$ cat config.mk
export PLATFORM = ihp-sg13g2
export DESIGN_NAME = display_pattern_gen
export DESIGN_NICKNAME = d
export VERILOG_FILES = /design/src/rtl/display_pkg.sv /design/src/rtl/display_pixel_counter.sv /design/src/rtl/display_pattern_gen.sv
export SDC_FILE = /design/constraint.sdc
export NUM_CORES = 1
export LEC_CHECK = 0
export BUFFER_PORTS_ARGS = -buffer_cell sg13g2_buf_2
export CAP_MARGIN = 0
export CORE_MARGIN = 20
export CORE_UTILIZATION = 35
export DETAILED_ROUTE_END_ITERATION = 10
export PLACE_DENSITY = 0.62
export REMOVE_ABC_BUFFERS = 1
export SYNTH_ARGS = -nofsm -noshare
export SYNTH_HDL_FRONTEND = slang
export SYNTH_SLANG_ARGS = --single-unit
$ cat constraint.sdc
create_clock -name clk -period 1.6 [get_ports clk]
set_clock_uncertainty 0.05 [all_clocks]
set_input_delay 0.32 -clock clk [delete_from_list [all_inputs] [get_ports clk]]
set_output_delay 0.32 -clock clk [all_outputs]
set_load 0.005 [all_outputs]
$ cat src/rtl/display_pkg.sv
// display_pkg: types and constants shared by the colour-bar pattern generator.
package display_pkg;

  localparam int RGB_W = 24;

  typedef enum logic {
    IDLE   = 1'b0,
    ACTIVE = 1'b1
  } state_e;

  // Bar colours left to right, {R,G,B}: white, yellow, cyan, green,
  // magenta, red, blue, black.
  localparam logic [RGB_W-1:0] BAR_COLORS [8] = '{
    24'hFFFFFF, 24'hFFFF00, 24'h00FFFF, 24'h00FF00,
    24'hFF00FF, 24'hFF0000, 24'h0000FF, 24'h000000
  };

endpackage

$ cat src/rtl/display_pixel_counter.sv
// display_pixel_counter: raster position of the beat currently presented.
// x/y walk the active frame; the bar index steps every H_ACTIVE/8 pixels,
// timed by a bar-pixel counter so no divider is needed. All counters wrap
// to zero after the last pixel, so they rest at the frame origin between
// frames.
module display_pixel_counter #(
  parameter int H_ACTIVE = 640,
  parameter int V_ACTIVE = 480
) (
  input  logic       clk,
  input  logic       reset_n,
  input  logic       advance_i,
  output logic [2:0] bar_nxt_o,
  output logic       first_pixel_o,
  output logic       last_x_o,
  output logic       last_y_o,
  output logic       last_pixel_o
);

  localparam int BAR_LEN = H_ACTIVE / 8;
  localparam int X_W     = $clog2(H_ACTIVE);
  localparam int Y_W     = (V_ACTIVE > 1) ? $clog2(V_ACTIVE) : 1;
  localparam int P_W     = (BAR_LEN > 1) ? $clog2(BAR_LEN) : 1;

  logic [X_W-1:0] x_q, x_d;
  logic [Y_W-1:0] y_q, y_d;
  logic [2:0]     bar_q, bar_d;
  logic [P_W-1:0] bpix_q, bpix_d;
  logic           last_bpix;

  assign last_x_o      = (x_q == X_W'(H_ACTIVE - 1));
  assign last_y_o      = (y_q == Y_W'(V_ACTIVE - 1));
  assign last_bpix     = (bpix_q == P_W'(BAR_LEN - 1));
  assign last_pixel_o  = last_x_o & last_y_o;
  assign first_pixel_o = (x_q == '0) && (y_q == '0);
  assign bar_nxt_o     = bar_d;

  // Next raster position: hold unless a beat transfers.
  always_comb begin
    // NOTE: every signal assigned here gets a default first so no path
    // leaves it unassigned, which would otherwise infer a latch.
    x_d    = x_q;
    y_d    = y_q;
    bar_d  = bar_q;
    bpix_d = bpix_q;
    if (advance_i) begin
      if (last_x_o) begin
        x_d    = '0;
        bar_d  = '0;
        bpix_d = '0;
        y_d    = last_y_o ? '0 : y_q + Y_W'(1);
      end else begin
        x_d = x_q + X_W'(1);
        if (last_bpix) begin
          bpix_d = '0;
          bar_d  = bar_q + 3'd1;
        end else begin
          bpix_d = bpix_q + P_W'(1);
        end
      end
    end
  end

  // Position registers.
  always_ff @(posedge clk or negedge reset_n) begin
    // NOTE: sequential state uses non-blocking assignments so every flop
    // samples the pre-edge values regardless of statement order.
    if (!reset_n) begin
      x_q    <= '0;
      y_q    <= '0;
      bar_q  <= '0;
      bpix_q <= '0;
    end else begin
      x_q    <= x_d;
      y_q    <= y_d;
      bar_q  <= bar_d;
      bpix_q <= bpix_d;
    end
  end

endmodule

$ cat src/rtl/display_pattern_gen.sv
// display_pattern_gen: streams whole frames of an 8-bar RGB888 colour-bar
// pattern on an Avalon-ST source while en is high. Streaming only stops on
// a frame boundary, so the sink never sees a truncated frame.
// Optional build macro DISPLAY_PATTERN_FRAME_CNT_EN adds a 16-bit count of
// completed frames (frame_cnt) with a synchronous clear (frame_cnt_clr).
module display_pattern_gen
  import display_pkg::*;
#(
  parameter int H_ACTIVE = 640,  // multiple of 8, at least 8
  parameter int V_ACTIVE = 480   // at least 1
) (
  input  logic             clk,
  input  logic             reset_n,
  input  logic             en,
  input  logic             src_ready,
  output logic             src_valid,
  output logic [RGB_W-1:0] src_data,
  output logic             src_sop,
  output logic             src_eop,
`ifdef DISPLAY_PATTERN_FRAME_CNT_EN
  input  logic             frame_cnt_clr,
  output logic [15:0]      frame_cnt,
`endif
  output logic             busy
);

  state_e           state_q, state_d;
  logic [RGB_W-1:0] data_q, data_d;
  logic [2:0]       bar_nxt;
  logic             first_pixel;
  logic             last_x;
  logic             last_y;
  logic             last_pixel;
  logic             xfer;
  logic             frame_done;

  // A beat moves whenever we present one and the sink accepts it.
  assign xfer       = (state_q == ACTIVE) && src_ready;
  assign frame_done = xfer & last_x & last_y;

  display_pixel_counter #(
    .H_ACTIVE (H_ACTIVE),
    .V_ACTIVE (V_ACTIVE)
  ) u_pixel_counter (
    .clk           (clk),
    .reset_n       (reset_n),
    .advance_i     (xfer),
    .bar_nxt_o     (bar_nxt),
    .first_pixel_o (first_pixel),
    .last_x_o      (last_x),
    .last_y_o      (last_y),
    .last_pixel_o  (last_pixel)
  );

  // Next state and next pixel; en is only looked at in IDLE and on the
  // final beat of a frame, so dropping it mid-frame has no effect.
  always_comb begin
    state_d = state_q;
    unique case (state_q)
      IDLE:    if (en) state_d = ACTIVE;
      ACTIVE:  if (frame_done && !en) state_d = IDLE;
      default: state_d = IDLE;
    endcase
    data_d = (state_d == ACTIVE) ? BAR_COLORS[bar_nxt] : '0;
  end

  // State and registered pixel data; data only changes with the beat.
  always_ff @(posedge clk or negedge reset_n) begin
    if (!reset_n) begin
      state_q <= IDLE;
      data_q  <= '0;
    end else begin
      state_q <= state_d;
      data_q  <= data_d;
    end
  end

  // Counters sit on the beat being presented, so the markers are stable
  // through stalls and fall straight to zero with the state on reset.
  assign busy      = (state_q == ACTIVE);
  assign src_valid = busy;
  assign src_data  = data_q;
  assign src_sop   = busy & first_pixel;
  assign src_eop   = busy & last_pixel;

`ifdef DISPLAY_PATTERN_FRAME_CNT_EN
  logic [15:0] frame_cnt_q;

  // Completed-frame counter; a clear beats a coincident increment.
  always_ff @(posedge clk or negedge reset_n) begin
    if (!reset_n) begin
      frame_cnt_q <= '0;
    end else if (frame_cnt_clr) begin
      frame_cnt_q <= '0;
    end else if (frame_done) begin
      frame_cnt_q <= frame_cnt_q + 16'd1;
    end
  end

  assign frame_cnt = frame_cnt_q;
`endif

endmodule

$ cat ihp-sg13g2_excerpts/config.mk
# From ihp-sg13g2/config.mk (excerpt)
# The design's config.mk overrides what is set with ?=.
export DONT_USE_CELLS += \
sg13g2_lgcp_1 \
sg13g2_sighold \
sg13g2_slgcp_1 \
sg13g2_dfrbp_2
export MIN_ROUTING_LAYER    ?= Metal2
export MAX_ROUTING_LAYER    ?= Metal5
$ cat ihp-sg13g2_excerpts/tech.lef
# From ihp-sg13g2/lef/sg13g2_tech.lef (excerpt)
LAYER Metal1
  TYPE ROUTING ;
  DIRECTION HORIZONTAL ;
  PITCH 0.42 ;
  WIDTH 0.16 ;
END Metal1
LAYER Metal2
  TYPE ROUTING ;
  DIRECTION VERTICAL ;
  PITCH 0.48 ;
  WIDTH 0.20 ;
END Metal2
LAYER Metal3
  TYPE ROUTING ;
  DIRECTION HORIZONTAL ;
  PITCH 0.42 ;
  WIDTH 0.20 ;
END Metal3
LAYER Metal4
  TYPE ROUTING ;
  DIRECTION VERTICAL ;
  PITCH 0.48 ;
  WIDTH 0.20 ;
END Metal4
LAYER Metal5
  TYPE ROUTING ;
  DIRECTION HORIZONTAL ;
  PITCH 0.42 ;
  WIDTH 0.20 ;
END Metal5
# From ihp-sg13g2/lef/sg13g2_stdcell.lef (excerpt)
SITE CoreSite
  CLASS CORE ;
  SIZE 0.48 BY 3.78 ;
END CoreSite
$ cat ihp-sg13g2_excerpts/setRC.tcl
# From ihp-sg13g2/setRC.tcl (excerpt)
# kohm/um and pF/um, for estimates until the routed wires are extracted.
set_layer_rc -layer Metal2 -resistance 2.53519E-03 -capacitance 1.69121E-04
set_layer_rc -layer Metal3 -resistance 1.54329E-03 -capacitance 1.82832E-04
set_layer_rc -layer Metal4 -resistance 6.31424E-04 -capacitance 1.66454E-04
set_layer_rc -layer Metal5 -resistance 6.84051E-04 -capacitance 8.57431E-05
set_wire_rc -signal -resistance 2.07259E-03 -capacitance 1.73072E-04
set_wire_rc -clock -resistance 2.48603E-03 -capacitance 1.44812E-04
$ cat ihp-sg13g2_excerpts/cells.lib
/* Parts of the Liberty data used for synthesis and timing (excerpt, values as in the source). It
   holds, for a selection of cell families, the type with the most instances after synthesis of the
   first run. Some cells of the worst setup path after synthesis of the first run are included.
   Delay tables are given for some arcs of that path, cut to the rows and columns near its slews and
   loads. Of an arc's conditions, only those that set its delay on the path are kept. Further tables
   are examples, with their first few index points only. Other cells, attributes and tables are
   omitted. */
/* ihp-sg13g2/lib/sg13g2_stdcell_typ_1p20V_25C.lib */
library (sg13g2_stdcell_typ_1p20V_25C) {
  delay_model : table_lookup;
  capacitive_load_unit (1,pf);
  leakage_power_unit : "1pW";
  time_unit : "1ns";
  voltage_unit : "1V";
  nom_temperature : 25;
  nom_voltage : 1.2;
  operating_conditions (sg13g2_stdcell_typ_1p20V_25C) {
    process : 1;
    temperature : 25;
    voltage : 1.2;
  }
  power_lut_template (POWER_7x7ds1) {
    variable_1 : input_transition_time;
    variable_2 : total_output_net_capacitance;
  }
  lu_table_template (TIMING_DELAY_7x7ds1) {
    variable_1 : input_net_transition;
    variable_2 : total_output_net_capacitance;
  }
  power_lut_template (passive_POWER_7x1ds1) {
    variable_1 : input_transition_time;
  }
  cell (sg13g2_and2_1) {
    area : 9.072;
    pin (X) {
      direction : "output";
      function : "(A*B)";
      timing () {
        related_pin : "A";
        timing_sense : positive_unate;
        timing_type : combinational;
        cell_rise (TIMING_DELAY_7x7ds1) {
          index_1 ("0.0966, 0.174");
          index_2 ("0.001, 0.0234");
          values ( \
            "0.0984872, 0.168245", \
            "0.119611, 0.190195" \
          );
        }
      }
    }
    pin (A) {
      direction : "input";
      capacitance : 0.00254256;
      rise_capacitance : 0.00254437;
      fall_capacitance : 0.00254074;
    }
    pin (B) {
      direction : "input";
      capacitance : 0.00253612;
      rise_capacitance : 0.0025895;
      fall_capacitance : 0.00248274;
    }
  }
  cell (sg13g2_buf_1) {
    area : 7.2576;
    cell_leakage_power : 110.317;
    pin (X) {
      direction : "output";
      function : "A";
    }
    pin (A) {
      direction : "input";
      capacitance : 0.00226339;
      rise_capacitance : 0.00229273;
      fall_capacitance : 0.00223405;
    }
  }
  cell (sg13g2_buf_8) {
    area : 23.5872;
    pin (X) {
      direction : "output";
      function : "A";
      timing () {
        related_pin : "A";
        timing_sense : positive_unate;
        timing_type : combinational;
        cell_rise (TIMING_DELAY_7x7ds1) {
          index_1 ("0.0186, 0.0966, 0.174");
          index_2 ("0.001, 0.1872, 0.312");
          values ( \
            "0.0558704, 0.128711, 0.172578", \
            "0.0936785, 0.167695, 0.211413", \
            "0.118276, 0.194256, 0.23788" \
          );
        }
      }
    }
    pin (A) {
      direction : "input";
      capacitance : 0.00856578;
      rise_capacitance : 0.00870885;
      fall_capacitance : 0.00842272;
    }
  }
  cell (sg13g2_dfrbpq_1) {
    area : 48.9888;
    cell_leakage_power : 510.516;
    pin (Q) {
      direction : "output";
      function : "IQ";
    }
    pin (CLK) {
      direction : "input";
      capacitance : 0.00276968;
      rise_capacitance : 0.00296935;
      fall_capacitance : 0.00253673;
      internal_power () {
        rise_power (passive_POWER_7x1ds1) {
          index_1 ("0.0186, 0.0966");
          values ( \
            "0.0110468, 0.0106605" \
          );
        }
      }
    }
    pin (D) {
      direction : "input";
      capacitance : 0.00141962;
      rise_capacitance : 0.00140953;
      fall_capacitance : 0.00142972;
    }
    pin (RESET_B) {
      direction : "input";
      capacitance : 0.00508666;
      rise_capacitance : 0.00509659;
      fall_capacitance : 0.00507838;
    }
    ff (IQ,IQN) {
      clear : "RESET_B'";
      clocked_on : "CLK";
      next_state : "D";
    }
  }
  cell (sg13g2_mux2_1) {
    area : 18.144;
    pin (X) {
      direction : "output";
      function : "(!S*A0)+(S*A1)";
      timing () {
        related_pin : "S";
        timing_sense : negative_unate;
        timing_type : combinational;
        when : "(A0 * !A1)";
        cell_rise (TIMING_DELAY_7x7ds1) {
          index_1 ("0.0966, 0.174");
          index_2 ("0.001, 0.0234, 0.039");
          values ( \
            "0.148863, 0.218209, 0.261906", \
            "0.169573, 0.238893, 0.282511" \
          );
        }
      }
    }
    pin (A0) {
      direction : "input";
      capacitance : 0.00278055;
      rise_capacitance : 0.00282301;
      fall_capacitance : 0.00273808;
    }
    pin (A1) {
      direction : "input";
      capacitance : 0.00288461;
      rise_capacitance : 0.0029269;
      fall_capacitance : 0.00284232;
    }
    pin (S) {
      direction : "input";
      capacitance : 0.00505031;
      rise_capacitance : 0.00509659;
      fall_capacitance : 0.00500403;
    }
  }
  cell (sg13g2_nand2_1) {
    area : 7.2576;
    cell_leakage_power : 81.2456;
    pin (Y) {
      direction : "output";
      function : "!(A*B)";
    }
    pin (A) {
      direction : "input";
      capacitance : 0.00288593;
      rise_capacitance : 0.00292764;
      fall_capacitance : 0.00284422;
    }
    pin (B) {
      direction : "input";
      capacitance : 0.00297812;
      rise_capacitance : 0.00309603;
      fall_capacitance : 0.0028602;
    }
  }
  cell (sg13g2_nand4_1) {
    area : 10.8864;
    pin (Y) {
      direction : "output";
      function : "!(A*B*C*D)";
      timing () {
        related_pin : "D";
        timing_sense : negative_unate;
        timing_type : combinational;
        cell_fall (TIMING_DELAY_7x7ds1) {
          index_1 ("0.0186, 0.0966, 0.174");
          index_2 ("0.001, 0.0234");
          values ( \
            "0.0829563, 0.26089", \
            "0.108794, 0.289985", \
            "0.1265, 0.313436" \
          );
        }
      }
    }
    pin (A) {
      direction : "input";
      capacitance : 0.00287103;
      rise_capacitance : 0.00290247;
      fall_capacitance : 0.00283958;
    }
    pin (B) {
      direction : "input";
      capacitance : 0.00301034;
      rise_capacitance : 0.00310698;
      fall_capacitance : 0.00291369;
    }
    pin (C) {
      direction : "input";
      capacitance : 0.00302907;
      rise_capacitance : 0.00313842;
      fall_capacitance : 0.00291972;
    }
    pin (D) {
      direction : "input";
      capacitance : 0.00299934;
      rise_capacitance : 0.00312127;
      fall_capacitance : 0.00287742;
    }
  }
  cell (sg13g2_nor2_1) {
    area : 7.2576;
    cell_leakage_power : 82.9235;
    pin (Y) {
      direction : "output";
      function : "!(A+B)";
    }
    pin (A) {
      direction : "input";
      capacitance : 0.00304068;
      rise_capacitance : 0.00301218;
      fall_capacitance : 0.00306918;
    }
    pin (B) {
      direction : "input";
      capacitance : 0.00291906;
      rise_capacitance : 0.00299277;
      fall_capacitance : 0.00284534;
    }
  }
  cell (sg13g2_nor2_2) {
    area : 10.8864;
    pin (Y) {
      direction : "output";
      function : "!(A+B)";
      timing () {
        related_pin : "A";
        timing_sense : negative_unate;
        timing_type : combinational;
        cell_rise (TIMING_DELAY_7x7ds1) {
          index_1 ("0.174, 0.3294");
          index_2 ("0.001, 0.0234");
          values ( \
            "0.0745904, 0.16073", \
            "0.0886413, 0.198483" \
          );
        }
      }
    }
    pin (A) {
      direction : "input";
      capacitance : 0.00580332;
      rise_capacitance : 0.0057576;
      fall_capacitance : 0.00584904;
    }
    pin (B) {
      direction : "input";
      capacitance : 0.00560432;
      rise_capacitance : 0.00575112;
      fall_capacitance : 0.00545751;
    }
  }
  cell (sg13g2_xnor2_1) {
    area : 14.5152;
    cell_leakage_power : 194.767;
    pin (Y) {
      direction : "output";
      function : "!(A^B)";
      internal_power () {
        related_pin : "B";
        rise_power (POWER_7x7ds1) {
          index_1 ("0.0186, 0.0966");
          index_2 ("0.001, 0.0234, 0.039");
          values ( \
            "0.00795466, 0.0079216, 0.00774113", \
            "0.00761747, 0.00777512, 0.00773681" \
          );
        }
      }
    }
    pin (A) {
      direction : "input";
      capacitance : 0.00562179;
      rise_capacitance : 0.00565498;
      fall_capacitance : 0.0055886;
    }
    pin (B) {
      direction : "input";
      capacitance : 0.00508831;
      rise_capacitance : 0.00510961;
      fall_capacitance : 0.00506701;
    }
  }
}
# After elaboration in Yosys (flattened, before gate mapping)
# Memories as Yosys holds them, arrays and structs flattened.
# Index checks and enable logic that the tools add are counted.
[op_classes]
n_addsub = 4
mul = 0
n_div = 0
n_lt_le_gt_ge = 1
eq_ne = 3
shifts = 0
n_mux = 13
bitwise = 7
n_reduce_logical = 7
[op_table]
columns = ["operator", "count"]
rows = [
  ["$mux W24", 3],
  ["$mux W7", 2],
  ["$add A10 B1 Y10 const B", 1],
  ["$eq A10 B10 Y1 const B", 1],
  ["$logic_not A10 Y1", 1],
  ["$mux W10", 1],
  ["$add A9 B1 Y9 const B", 1],
  ["$eq A9 B9 Y1 const B", 1],
  ["$logic_not A9 Y1", 1],
  ["$mux W3", 3],
  ["$mux W9", 1],
  ["$add A7 B1 Y7 const B", 1],
  ["$eq A7 B7 Y1 const B", 1],
  ["$and A1 B1 Y1", 5],
  ["$ge A4 B4 Y1 const B", 1],
  ["$not A3 Y4", 1],
  ["$add A3 B1 Y3 const B", 1],
  ["$logic_and A1 B1 Y1", 3],
  ["$mux W1", 2],
  ["$pmux W1 S2", 1],
  ["$reduce_and A2 Y1", 1],
  ["$logic_not A1 Y1", 1],
  ["$not A1 Y1", 1],
]
[word_totals]
regBits = 54
latchBits = 0
ramBits = 0
romBits = 192
in_bits = 4
out_inout_bits = 28
elab_cells = 42
memories = 1
[mem_list]
columns = ["memory", "depth", "width", "read_ports", "rd_ports_with_merged_regs", "wr", "line", "source"]
rows = [
  ["(name not given)", 8, 24, 1, 0, 0, "display_pattern_gen.sv:64", "data_d = (state_d == ACTIVE) ? BAR_COLORS[bar_nxt] : '0;"],
]

# Logic depth before layout (Yosys ltp)
# Gate-level depths: netlist of the first run.
[depth]
depth_word = 9
ltp_mapped = 7
mapped_depth_nobuf = 5

# Hierarchy
# From an unflattened synthesis of the first run, not the netlist that was laid out.
[hier_totals]
cells_unflattened = 194
area_unflattened_um2 = 3200.5
[modules_own_cells]
columns = ["mod", "n_inst", "cells_per_inst", "area_per_inst_um2", "seq_area_each_um2"]
rows = [
  ["display_pixel_counter", 1, 157, 2728.8, 1420.7],
  ["display_pattern_gen", 1, 37, 471.7, 196.0],
]

# Worst setup path after synthesis of the first run
# No wires, ideal clock.
[synth_path]
path_kind = "input -> register"
start = "input src_ready"
end = "register u_pixel_counter.y_q[8]"
setup_ns = 0.119
arrival_time_ns = 1.168
required_time_ns = 1.431
slack_ns = 0.264
path_stages = 6
n_path_buf = 1
path_cell_list = "nand4_1 nor2_2 and2_1 buf_8 nand4_1 mux2_1"
[synth_via]
elab_chain_len = 2
[synth_lines]
columns = ["item", "line", "source"]
rows = [
  ["start, declared", "display_pattern_gen.sv:15", "input logic src_ready,"],
  ["$logic_and A1 B1 Y1", "display_pattern_gen.sv:38", "assign xfer = (state_q == ACTIVE) && src_ready;"],
  ["$reduce_and A2 Y1 (no source line)", "-", ""],
  ["end signal, assigned", "display_pixel_counter.sv:75", "y_q <= y_d;"],
  ["end, declared", "display_pixel_counter.sv:26", "logic [Y_W-1:0] y_q, y_d;"],
]
# Every way passes these cells.
# A chain may end at the register's enable or synchronous reset.

# Worst setup path in the final report of the first run
[layout_path]
start = "register u_pixel_counter.y_q[6]"
end = "output src_eop"
[layout_via]
elab_chain_len = 3
[layout_lines]
columns = ["item", "line", "source"]
rows = [
  ["$eq A9 B9 Y1", "display_pixel_counter.sv:32", "assign last_y_o = (y_q == Y_W'(V_ACTIVE - 1));"],
  ["$and A1 B1 Y1", "display_pixel_counter.sv:34", "assign last_pixel_o = last_x_o & last_y_o;"],
  ["$and A1 B1 Y1", "display_pattern_gen.sv:84", "assign src_eop = busy & last_pixel;"],
  ["end, declared", "display_pattern_gen.sv:19", "output logic src_eop,"],
]
# Every way passes these cells.

# Use of the excerpt's cells after synthesis of the first run
[synth_cell_usage]
columns = ["cell", "count", "area_um2"]
rows = [
  ["dfrbpq_1", 33, 1616.6],
  ["buf_1", 23, 166.9],
  ["nor2_1", 13, 94.3],
  ["xnor2_1", 12, 174.2],
  ["nand2_1", 12, 87.1],
  ["nand4_1", 8, 87.1],
  ["mux2_1", 2, 36.3],
  ["and2_1", 2, 18.1],
  ["buf_8", 1, 23.6],
  ["nor2_2", 1, 10.9],
  ["types not in the excerpt (18)", 67, 716.7],
  ["total", 174, 3031.9],
]

# Cell delays on the worst setup path before layout of the first run
# No wires, ideal clock.
[synth_launch]
path_kind = "input -> register"
port_arrival_ns = 0.3200
[synth_path_arcs]
columns = ["cell", "arc", "edge_in_out", "input_slew_ns", "output_load_pF", "cell_delay_ns"]
rows = [
  ["nand4_1", "D to Y", "rise to fall", 0.0000, 0.0198, 0.2253],
  ["nor2_2", "A to Y", "fall to rise", 0.2496, 0.0169, 0.1506],
  ["and2_1", "A to X", "rise to rise", 0.1125, 0.0087, 0.1269],
  ["buf_8", "A to X", "rise to rise", 0.0513, 0.0222, 0.0801],
  ["nand4_1", "C to Y", "rise to fall", 0.0261, 0.0050, 0.1135],
  ["mux2_1", "S to X", "fall to rise", 0.1013, 0.0014, 0.1514],
]
[synth_capture]
arrival_time_ns = 1.1678
required_time_ns = 1.4314
slack_ns = 0.2636

==> results of run 1 <==
[cells by family after synthesis]
logic type,after synthesis
muxes,2
and+or+nand+nor,71
DFF,33
xor gates and xnor gates,19
AOI/OAI and AO/OA,19
buffers and inverters,30
[state kept, by name, summed over array words and instances (netlist names)]
register,flops
u_pixel_counter.x_q,10
u_pixel_counter.y_q,9
u_pixel_counter.bpix_q,7
src_data,3
u_pixel_counter.bar_q,3
busy,1
[power groups by stage]
stage	logic [W]	registers (W)	clock network [W]
finish	0.000265	0.00146	0.000420
global route	0.000301	0.00148	0.000470
CTS	0.000268	0.00146	0.000434
detailed placement	0.000264	0.00147	0
global placement	0.000263	0.00147	0
floorplan	0.000185	0.00144	0
[final cells by class]
| class | count | area [sq um] | area share |
|---|---|---|---|
| sequential | 33 | 1620 | 0.478 |
| multi-input combinational | 111 | 1190 | 0.352 |
| timing repair buffer | 44 | 379 | 0.112 |
| clock buffer | 9 | 131 | 0.0386 |
| clock inverter | 7 | 38.1 | 0.0112 |
| inverter | 5 | 27.2 | 0.00803 |
[through the flow]
step	instance area, sq um	utilization	hold WS (ps)	worst slack, ps	cells
2_1_floorplan	2830	-	220	169	149
3_3_place_gp	3190	0.396	237	174	191
3_5_place_dp	3190	0.396	236	165	191
4_1_cts	3360	0.417	248	40.3	207
5_1_grt	3390	0.421	263	0.743	209
6_report	3390	0.421	243	104	209
[synth_stat cells]
library cell,instances
a21o_1,3
a21oi_1,6
and2_1,2
and3_1,1
and4_1,4
buf_1,23
buf_4,1
buf_8,1
dfrbpq_1,33
inv_1,5
mux2_1,2
nand2_1,12
nand2b_1,5
nand3_1,6
nand3b_1,2
nand4_1,8
nor2_1,13
nor2_2,1
nor2b_1,3
nor3_1,2
nor4_1,7
nor4_2,1
o21ai_1,10
or2_1,1
or3_1,1
or4_1,2
xnor2_1,12
xor2_1,7
[layer usage]
layer | share of wire | global-route usage | vias to the layer above
Metal4 | 0.0018 | 0 | 0
Metal5 | 0 | 0 | -
Metal3 | 0.55 | 0.0832 | 4
Metal1 | - | - | 670
Metal2 | 0.45 | 0.0792 | 577
[worst paths after layout]
check                                            start                   endpoint  slack, ps
max in group asynchronous                      reset_n  u_pixel_counter.bpix_q[4]        910
worst max-delay path            u_pixel_counter.y_q[6]                    src_eop        100
min in group asynchronous                      reset_n   u_pixel_counter.bar_q[2]        280
worst min-delay path            u_pixel_counter.y_q[1]     u_pixel_counter.y_q[1]        240
worst min register to register  u_pixel_counter.y_q[1]     u_pixel_counter.y_q[1]        240
worst max register to register  u_pixel_counter.x_q[5]  u_pixel_counter.bpix_q[1]        220
[critical path, delay by kind of cell (launching register included)]
kind,cells,cell delay [ps]
AND/OR/NAND/NOR,3,540
flip-flops,1,260
buffers and inverters,1,120
[repair_timing]
item | CTS | global route
endpoints found under the hold margin | 0 | 0
resized for setup | 0 | 3
endpoints found under the setup margin | 0 | 1
setup buffers | 0 | 2
hold buffers | 0 | 0
==> flow_summary.json, run 1 <==
{
  "path_max_fanout": 8,
  "slew_headroom": 0.897,
  "slowest_delay_ps": 260,
  "outcome": "completed",
  "drv_fanout": 0,
  "n_antenna_cell": 0,
  "crit_required_ps": 1230,
  "slew_viol_final": 0,
  "fin_tns_setup_ps": 0,
  "io_buffers": 31,
  "max-vdd-ir-drop_v": 0.00428,
  "ys_warn_count": 1,
  "cts_buffer_depth": 2,
  "arrival_ps": 1130,
  "cts-root-buf": "buf_4",
  "period_minus_slack_ps": 1500,
  "cts_buffers": 9,
  "holdPathStages": 1,
  "area_delta_synth_final_pct": 11.7,
  "track_usage": 0.0409,
  "ios": 32,
  "row_count": 23,
  "antenna_found_initial": 0,
  "grt-ovfl-total": 0,
  "initial_core_util": 0.376,
  "die-area_sq_um": 17700,
  "hold_viol_final": 0,
  "dieWidth_um": 133,
  "synthMuxAreaShare": 0.0120,
  "ys_seq_elements": 33,
  "nWellTaps": 0,
  "synth_compound_area_frac": 0.0604,
  "grt_pass1_vias": 1304,
  "p_sw_frac": 0.207,
  "num_vias": 1251,
  "critPathSlowestCell": "dfrbpq_1",
  "syn_inst": 174,
  "finalCritPeriodShare": 0.935,
  "cts_tree": "done",
  "place.gp.congestion": 0.572,
  "r2r_cells": 7,
  "p_clk_frac": 0.196,
  "tightest_slew_ps": 257,
  "drt_iter0_markers": 59,
  "power_w": 0.00215,
  "pwr-share-seq": 0.681,
  "clock-sinks": 33,
  "p_comb_frac": 0.123,
  "metal2Wirelength_um": 2250,
  "crit_path_end_kind": "primary output",
  "core_sq_um": 8050,
  "finalSetupViolations": 0,
  "wl_per_cell_um": 24.0,
  "htree_num_levels": 3,
  "viasPerCell": 5.99,
  "synth_top_area_cell": "dfrbpq_1",
  "wl_metal3_um": 2760,
  "power.switching_w": 0.000444,
  "n_fill_cell": 479,
  "clock.fmax_ghz": 0.668,
  "seq_area_frac_synth": 0.533,
  "power_leakage_nw": 308,
  "drt.antenna.violating_nets": 0,
  "layout_commonest_cell": "buf_2",
  "dp_hpwl_um": 3760,
  "layout_common_cells": "33 x buf_2, 32 x dfrbpq_1, 13 x nor2_1",
  "critPathKind": "reg2out",
  "synthSimpleGateAreaFrac": 0.227,
  "routed_wl_um": 5010,
  "fin_nets": 208,
  "grt_pass1_wl_um": 7870,
  "layout-drive-gt1-share": 0.220,
  "synth_area_leaders": "dfrbpq_1 53%, xnor2_1 5.7%, buf_1 5.5%, xor2_1 3.4%, nor2_1 3.1%",
  "yosysUniqueCellTypes": 28,
  "synth_area_sq_um": 3030,
  "clk_pin_slew_ps": 40,
  "drtPass1Iterations": 4,
  "grt_max_degree": 9,
  "avgSynthCellArea_sq_um": 17.4,
  "power_density_nw_per_um2": 633,
  "clock_latency_ps": 220,
  "synth_top_area_frac": 0.533,
  "die_h_um": 133,
  "worstHoldPathType": "reg2reg",
  "worst_setup_path_start_kind": "flip-flop",
  "wl_metal4_um": 9,
  "synth-xor-area-share": 0.0910,
  "path_cells": "and4_1, nand4_1, nor4_2, buf_2",
  "drc": 0,
  "rsz0062_at_grt": "no",
  "synth_comb_area_leader": "simple AND/OR/NAND/NOR gates",
  "drv_cap": 0,
  "internal-power_w": 0.00170
}
Note: power is estimated with default switching activity, not from simulation.
==> run 2, diff against run 1 <==
--- a/config.mk
+++ b/config.mk
@@ -11,6 +11,7 @@
 export CORE_UTILIZATION = 35
 export DETAILED_ROUTE_END_ITERATION = 10
 export PLACE_DENSITY = 0.62
+export RECOVER_POWER = 100
 export REMOVE_ABC_BUFFERS = 1
 export SYNTH_ARGS = -nofsm -noshare
 export SYNTH_HDL_FRONTEND = slang
==> run 2 against run 1 <==
  * Combinational power fell by 3%
  * Die area unchanged
  * Hold slack is essentially flat
  * Flip-flop and latch count stayed put
  * Maximum frequency increased by 0.12%
  * Sequential share of layout area rose by 0.67 points
  * Clock power is essentially flat
  * Critical endpoint unchanged
  * Largest power group unchanged
  * Count of clock-buffer cells in the layout unchanged
  * Via count about the same
  * Setup slack improved by 1.8 ps
  * Total power fell by 0.35%
  * First-iteration DRC count down 3.4%
==> flow_summary.json, run 2 (synthesis results as in run 1) <==
{
  "rsz0062_at_grt": "no",
  "critPathKind": "reg2out",
  "arrival_ps": 1120,
  "wl_metal4_um": 5,
  "cts-root-buf": "buf_4",
  "nWellTaps": 0,
  "n_fill_cell": 501,
  "cts_tree": "done",
  "grt_pass1_wl_um": 7870,
  "clock.fmax_ghz": 0.669,
  "fin_tns_setup_ps": 0,
  "power_density_nw_per_um2": 640,
  "largest_reg_flops": 10,
  "top_layer": "Metal4",
  "p_clk_frac": 0.196,
  "tightest_slew_ps": 257,
  "grt-ovfl-total": 0,
  "n_antenna_cell": 0,
  "metal2Wirelength_um": 2220,
  "p_comb_frac": 0.121,
  "io_buffers": 31,
  "finalSetupViolations": 0,
  "largest-register": "u_pixel_counter.x_q",
  "max-vdd-ir-drop_v": 0.00428,
  "hold_viol_final": 0,
  "fin_nets": 208,
  "final_core_util": 0.415,
  "top_regs": "u_pixel_counter.x_q x10, u_pixel_counter.y_q x9, u_pixel_counter.bpix_q x7",
  "wl_per_cell_um": 23.8,
  "slew_viol_final": 0,
  "layout-drive-gt1-share": 0.0957,
  "slew_headroom": 0.897,
  "worst_setup_path_start_kind": "flip-flop",
  "power.switching_w": 0.000444,
  "worstHoldPathType": "reg2reg",
  "outcome": "completed",
  "layout_common_cells": "37 x buf_1, 32 x dfrbpq_1, 13 x nor2_1",
  "initial_core_util": 0.376,
  "antenna_found_initial": 0,
  "crit_path_end_kind": "primary output",
  "pwr-share-seq": 0.683,
  "area_delta_synth_final_pct": 10.2,
  "period_minus_slack_ps": 1490,
  "power_leakage_nw": 307,
  "clock-sinks": 33,
  "crit_required_ps": 1230,
  "row_count": 23,
  "num_vias": 1252,
  "place.gp.congestion": 0.572,
  "internal-power_w": 0.00169,
  "dp_hpwl_um": 3760,
  "grt_pass1_vias": 1304,
  "track_usage": 0.0409,
  "clk_pin_slew_ps": 40,
  "drt_iter0_markers": 57,
  "die-area_sq_um": 17700,
  "drtPass1Iterations": 4,
  "path_max_fanout": 4,
  "cts_buffers": 9,
  "viasPerCell": 5.99,
  "cts_buffer_depth": 2,
  "drv_fanout": 0,
  "drv_cap": 0,
  "htree_num_levels": 3,
  "drt.antenna.violating_nets": 0,
  "dieWidth_um": 133,
  "finalCritPeriodShare": 0.934,
  "ios": 32,
  "die_h_um": 133,
  "wl_metal3_um": 2740,
  "p_sw_frac": 0.208,
  "core_sq_um": 8050,
  "layout_commonest_cell": "buf_1",
  "clock_latency_ps": 220,
  "routed_wl_um": 4970,
  "grt_max_degree": 9,
  "drc": 0
}
## run 2: changes by cell type in the layout (fill, tap and decap cells not counted)
cell / change
buf_1: +26
buf_2: -26
## run 2: metrics by stage
| step | instances | setup WS [ps] | cell area, sq um | total power, W | hold WS, ps |
|---|---|---|---|---|---|
| after CTS | 207 | 40.3 | 3360 | 0.00216 | 248 |
| after global placement | 191 | 174 | 3190 | 0.00173 | 237 |
| after global routing | 209 | 0.743 | 3340 | 0.00224 | 263 |
| after floorplan | 149 | 169 | 2830 | 0.00163 | 220 |
| final | 209 | 105 | 3340 | 0.00214 | 243 |
| after detailed placement | 191 | 165 | 3190 | 0.00174 | 236 |
## run 2: cell type report
type                       count  area [sq um]  share of cell area
sequential                    33          1620               0.485
multi-input combinational    111          1190               0.357
timing repair buffer          44           332              0.0994
clock buffer                   9           131              0.0391
clock inverter                 7          38.1              0.0114
inverter                       5          27.2             0.00815
## run 2: final timing paths
check	cells after the start	startpoint	endpoint	slack [ps]
setup / recovery	5	u_pixel_counter.x_q[5]	src_eop	110
hold / removal	1	u_pixel_counter.y_q[1]	u_pixel_counter.y_q[1]	240
setup reg to reg	7	u_pixel_counter.x_q[5]	u_pixel_counter.bpix_q[1]	220
hold reg to reg	1	u_pixel_counter.y_q[1]	u_pixel_counter.y_q[1]	240
max in group asynchronous	2	reset_n	u_pixel_counter.bpix_q[4]	840
min in group asynchronous	1	reset_n	u_pixel_counter.bar_q[2]	360
## run 2: critical path, cell delays in order, from the launching register on
cell	delay, ps
dfrbpq_1	220
nand3_1	130
nor4_2	190
inv_1	70
nor4_2	170
buf_2	120
## run 2: timing repair
item,4_1_cts,5_1_grt
setup buffers,0,2
gates resized for setup,0,3
endpoints found under the hold margin,0,0
setup endpoints to repair,0,1
hold buffers,0,0
## run 2: power by group through the flow
stage | registers [W] | clock network (W) | logic, W
after global routing | 0.00148 | 0.000470 | 0.000294
after floorplan | 0.00144 | 0 | 0.000185
after CTS | 0.00146 | 0.000434 | 0.000268
final | 0.00146 | 0.000420 | 0.000258
after detailed placement | 0.00147 | 0 | 0.000264
after global placement | 0.00147 | 0 | 0.000263
## run 2: routing by layer
layer	vias to the layer above	global-route usage
Metal3	2	0.0832
Metal2	580	0.0792
Metal5	-	0
Metal4	0	0
Metal1	670	-
==> run 3, diff against run 2 <==
--- a/config.mk
+++ b/config.mk
@@ -8,9 +8,9 @@
 export BUFFER_PORTS_ARGS = -buffer_cell sg13g2_buf_2
 export CAP_MARGIN = 0
 export CORE_MARGIN = 20
-export CORE_UTILIZATION = 35
+export CORE_UTILIZATION = 40
 export DETAILED_ROUTE_END_ITERATION = 10
-export PLACE_DENSITY = 0.62
+export PLACE_DENSITY = 0.68
 export RECOVER_POWER = 100
 export REMOVE_ABC_BUFFERS = 1
 export SYNTH_ARGS = -nofsm -noshare
==> run 3 against run 2 <==
  * Routed wire length decreased by 5.7%
  * Cell count decreased by 0.96%
  * Design area decreased by 1.1%
  * Via count decreased by 2.1%
  * Sequential share of layout area increased by 0.50 points
  * First-iteration DRC count decreased by 46%
  * Setup slack got worse by 8.3 ps
  * Combinational power decreased by 2%
  * Hold slack improved by 2.0 ps
  * Largest power group unchanged
  * Highest routed layer unchanged
==> flow_summary.json, run 3 (synthesis results as in run 1) <==
{
  "multiInputGateArea_sq_um": 1180,
  "drc": 0,
  "crit_buf_inv": 2,
  "cts_tree": "done",
  "die-area_sq_um": 16100,
  "cts_buffers": 9,
  "place_area_sq_um": 3190,
  "cts.repair.resized": 0,
  "grt_max_degree": 9,
  "postCtsSetupRepairBufs": 0,
  "crit_required_ps": 1230,
  "finalSetupViolations": 0,
  "n_antenna_cell": 0,
  "grt_pass1_wl_um": 7490,
  "largest-register": "u_pixel_counter.x_q",
  "p_sw_frac": 0.205,
  "cts-root-buf": "buf_4",
  "final_area_sq_um": 3300,
  "regArea_sq_um": 1620,
  "outcome": "completed",
  "drt.antenna.violating_nets": 0,
  "grt-ovfl-total": 0,
  "critPathTopFamily": "simple AND/OR/NAND/NOR gates",
  "tightest_slew_ps": 261,
  "layout_commonest_cell": "buf_1",
  "fin_nets": 206,
  "slew_viol_final": 0,
  "place.gp.congestion": 0.531,
  "slew_headroom": 0.896,
  "core_sq_um": 7220,
  "area_delta_synth_final_pct": 8.92,
  "internal-power_w": 0.00169,
  "max-vdd-ir-drop_v": 0.00305,
  "path_cells": "nand3_1, nor4_2, inv_1, nor4_1, buf_2",
  "finalCritPeriodShare": 0.939,
  "crit_path_end_kind": "primary output",
  "layout-drive-gt1-share": 0.0628,
  "pwr-share-seq": 0.685,
  "power_density_nw_per_um2": 644,
  "drt_iter0_markers": 31,
  "drtPass1Iterations": 4,
  "p_comb_frac": 0.120,
  "wl_per_cell_um": 22.6,
  "io_buffers": 31,
  "period_minus_slack_ps": 1500,
  "num_vias": 1226,
  "path_max_fanout": 5,
  "n_fill_cell": 449,
  "clock-sinks": 33,
  "routed_wl_um": 4680,
  "cts_buffer_depth": 2,
  "row_count": 22,
  "postCtsHoldBufs": 0,
  "arrival_ps": 1130,
  "largest_reg_flops": 10,
  "p_clk_frac": 0.196,
  "dieWidth_um": 127,
  "layout_common_cells": "39 x buf_1, 33 x dfrbpq_1, 14 x nor2_1",
  "worst_setup_path_start_kind": "flip-flop",
  "dp_hpwl_um": 3610,
  "viasPerCell": 5.92,
  "nWellTaps": 0,
  "track_usage": 0.0428,
  "drv_cap": 0,
  "antenna_found_initial": 0,
  "slowest_delay_ps": 240,
  "clock.fmax_ghz": 0.665,
  "power.switching_w": 0.000436,
  "clk_pin_slew_ps": 40,
  "critPathSlowestCell": "dfrbpq_1",
  "htree_num_levels": 3,
  "worstHoldPathType": "reg2reg",
  "hold_viol_final": 0,
  "power_leakage_nw": 257,
  "fin_tns_setup_ps": 0,
  "grt_pass1_vias": 1232,
  "die_h_um": 127,
  "ios": 32,
  "drv_fanout": 0,
  "initial_core_util": 0.420,
  "clock_latency_ps": 220,
  "top_regs": "u_pixel_counter.x_q x10, u_pixel_counter.y_q x9, u_pixel_counter.bpix_q x7",
  "rsz0062_at_grt": "no",
  "critPathKind": "reg2out"
}
-- run 3: worst paths after layout --
check / start / slack, ps / depth (start not counted) / to
max: u_pixel_counter.x_q[4] / 100 / 5 / src_eop
min: u_pixel_counter.x_q[6] / 240 / 1 / u_pixel_counter.x_q[6]
max reg2reg: busy / 210 / 6 / u_pixel_counter.bpix_q[2]
min reg2reg: u_pixel_counter.x_q[6] / 240 / 1 / u_pixel_counter.x_q[6]
max in group asynchronous: reset_n / 870 / 2 / src_data[22]
min in group asynchronous: reset_n / 350 / 1 / u_pixel_counter.bar_q[2]
-- run 3: layout make-up --
type / count / share of cell area
Inverter: 5 / 0.00824
Sequential cell: 33 / 0.490
Timing Repair Buffer: 42 / 0.0940
Clock buffer: 9 / 0.0396
Multi-Input combinational cell: 111 / 0.357
Clock inverter: 7 / 0.0115
-- run 3: layer usage --
| layer | global-route usage | wire length (um) | part of all wire |
|---|---|---|---|
| Metal2 | 0.104 | 2230 | 0.48 |
| Metal4 | 0 | 86 | 0.018 |
| Metal3 | 0.0713 | 2370 | 0.51 |
| Metal5 | 0 | 0 | 0 |
-- run 3: through the flow --
stage / hold WS [ps] / power (W) / utilization / setup slack, ps / cells
6_report: 245 / 0.00213 / 0.457 / 97.0 / 207
5_1_grt: 262 / 0.00223 / 0.457 / 21.1 / 207
3_3_place_gp: 232 / 0.00172 / 0.441 / 189 / 191
4_1_cts: 247 / 0.00216 / 0.465 / 71.3 / 207
3_5_place_dp: 237 / 0.00174 / 0.441 / 132 / 191
2_1_floorplan: 220 / 0.00163 / - / 169 / 149
-- run 3: power by group through the flow --
stage / clock, W / sequential (W) / combinational, W
after floorplan: 0 / 0.00144 / 0.000185
after global placement: 0 / 0.00147 / 0.000254
after detailed placement: 0 / 0.00147 / 0.000268
after CTS: 0.000430 / 0.00146 / 0.000266
after global routing: 0.000470 / 0.00147 / 0.000288
final: 0.000416 / 0.00146 / 0.000254
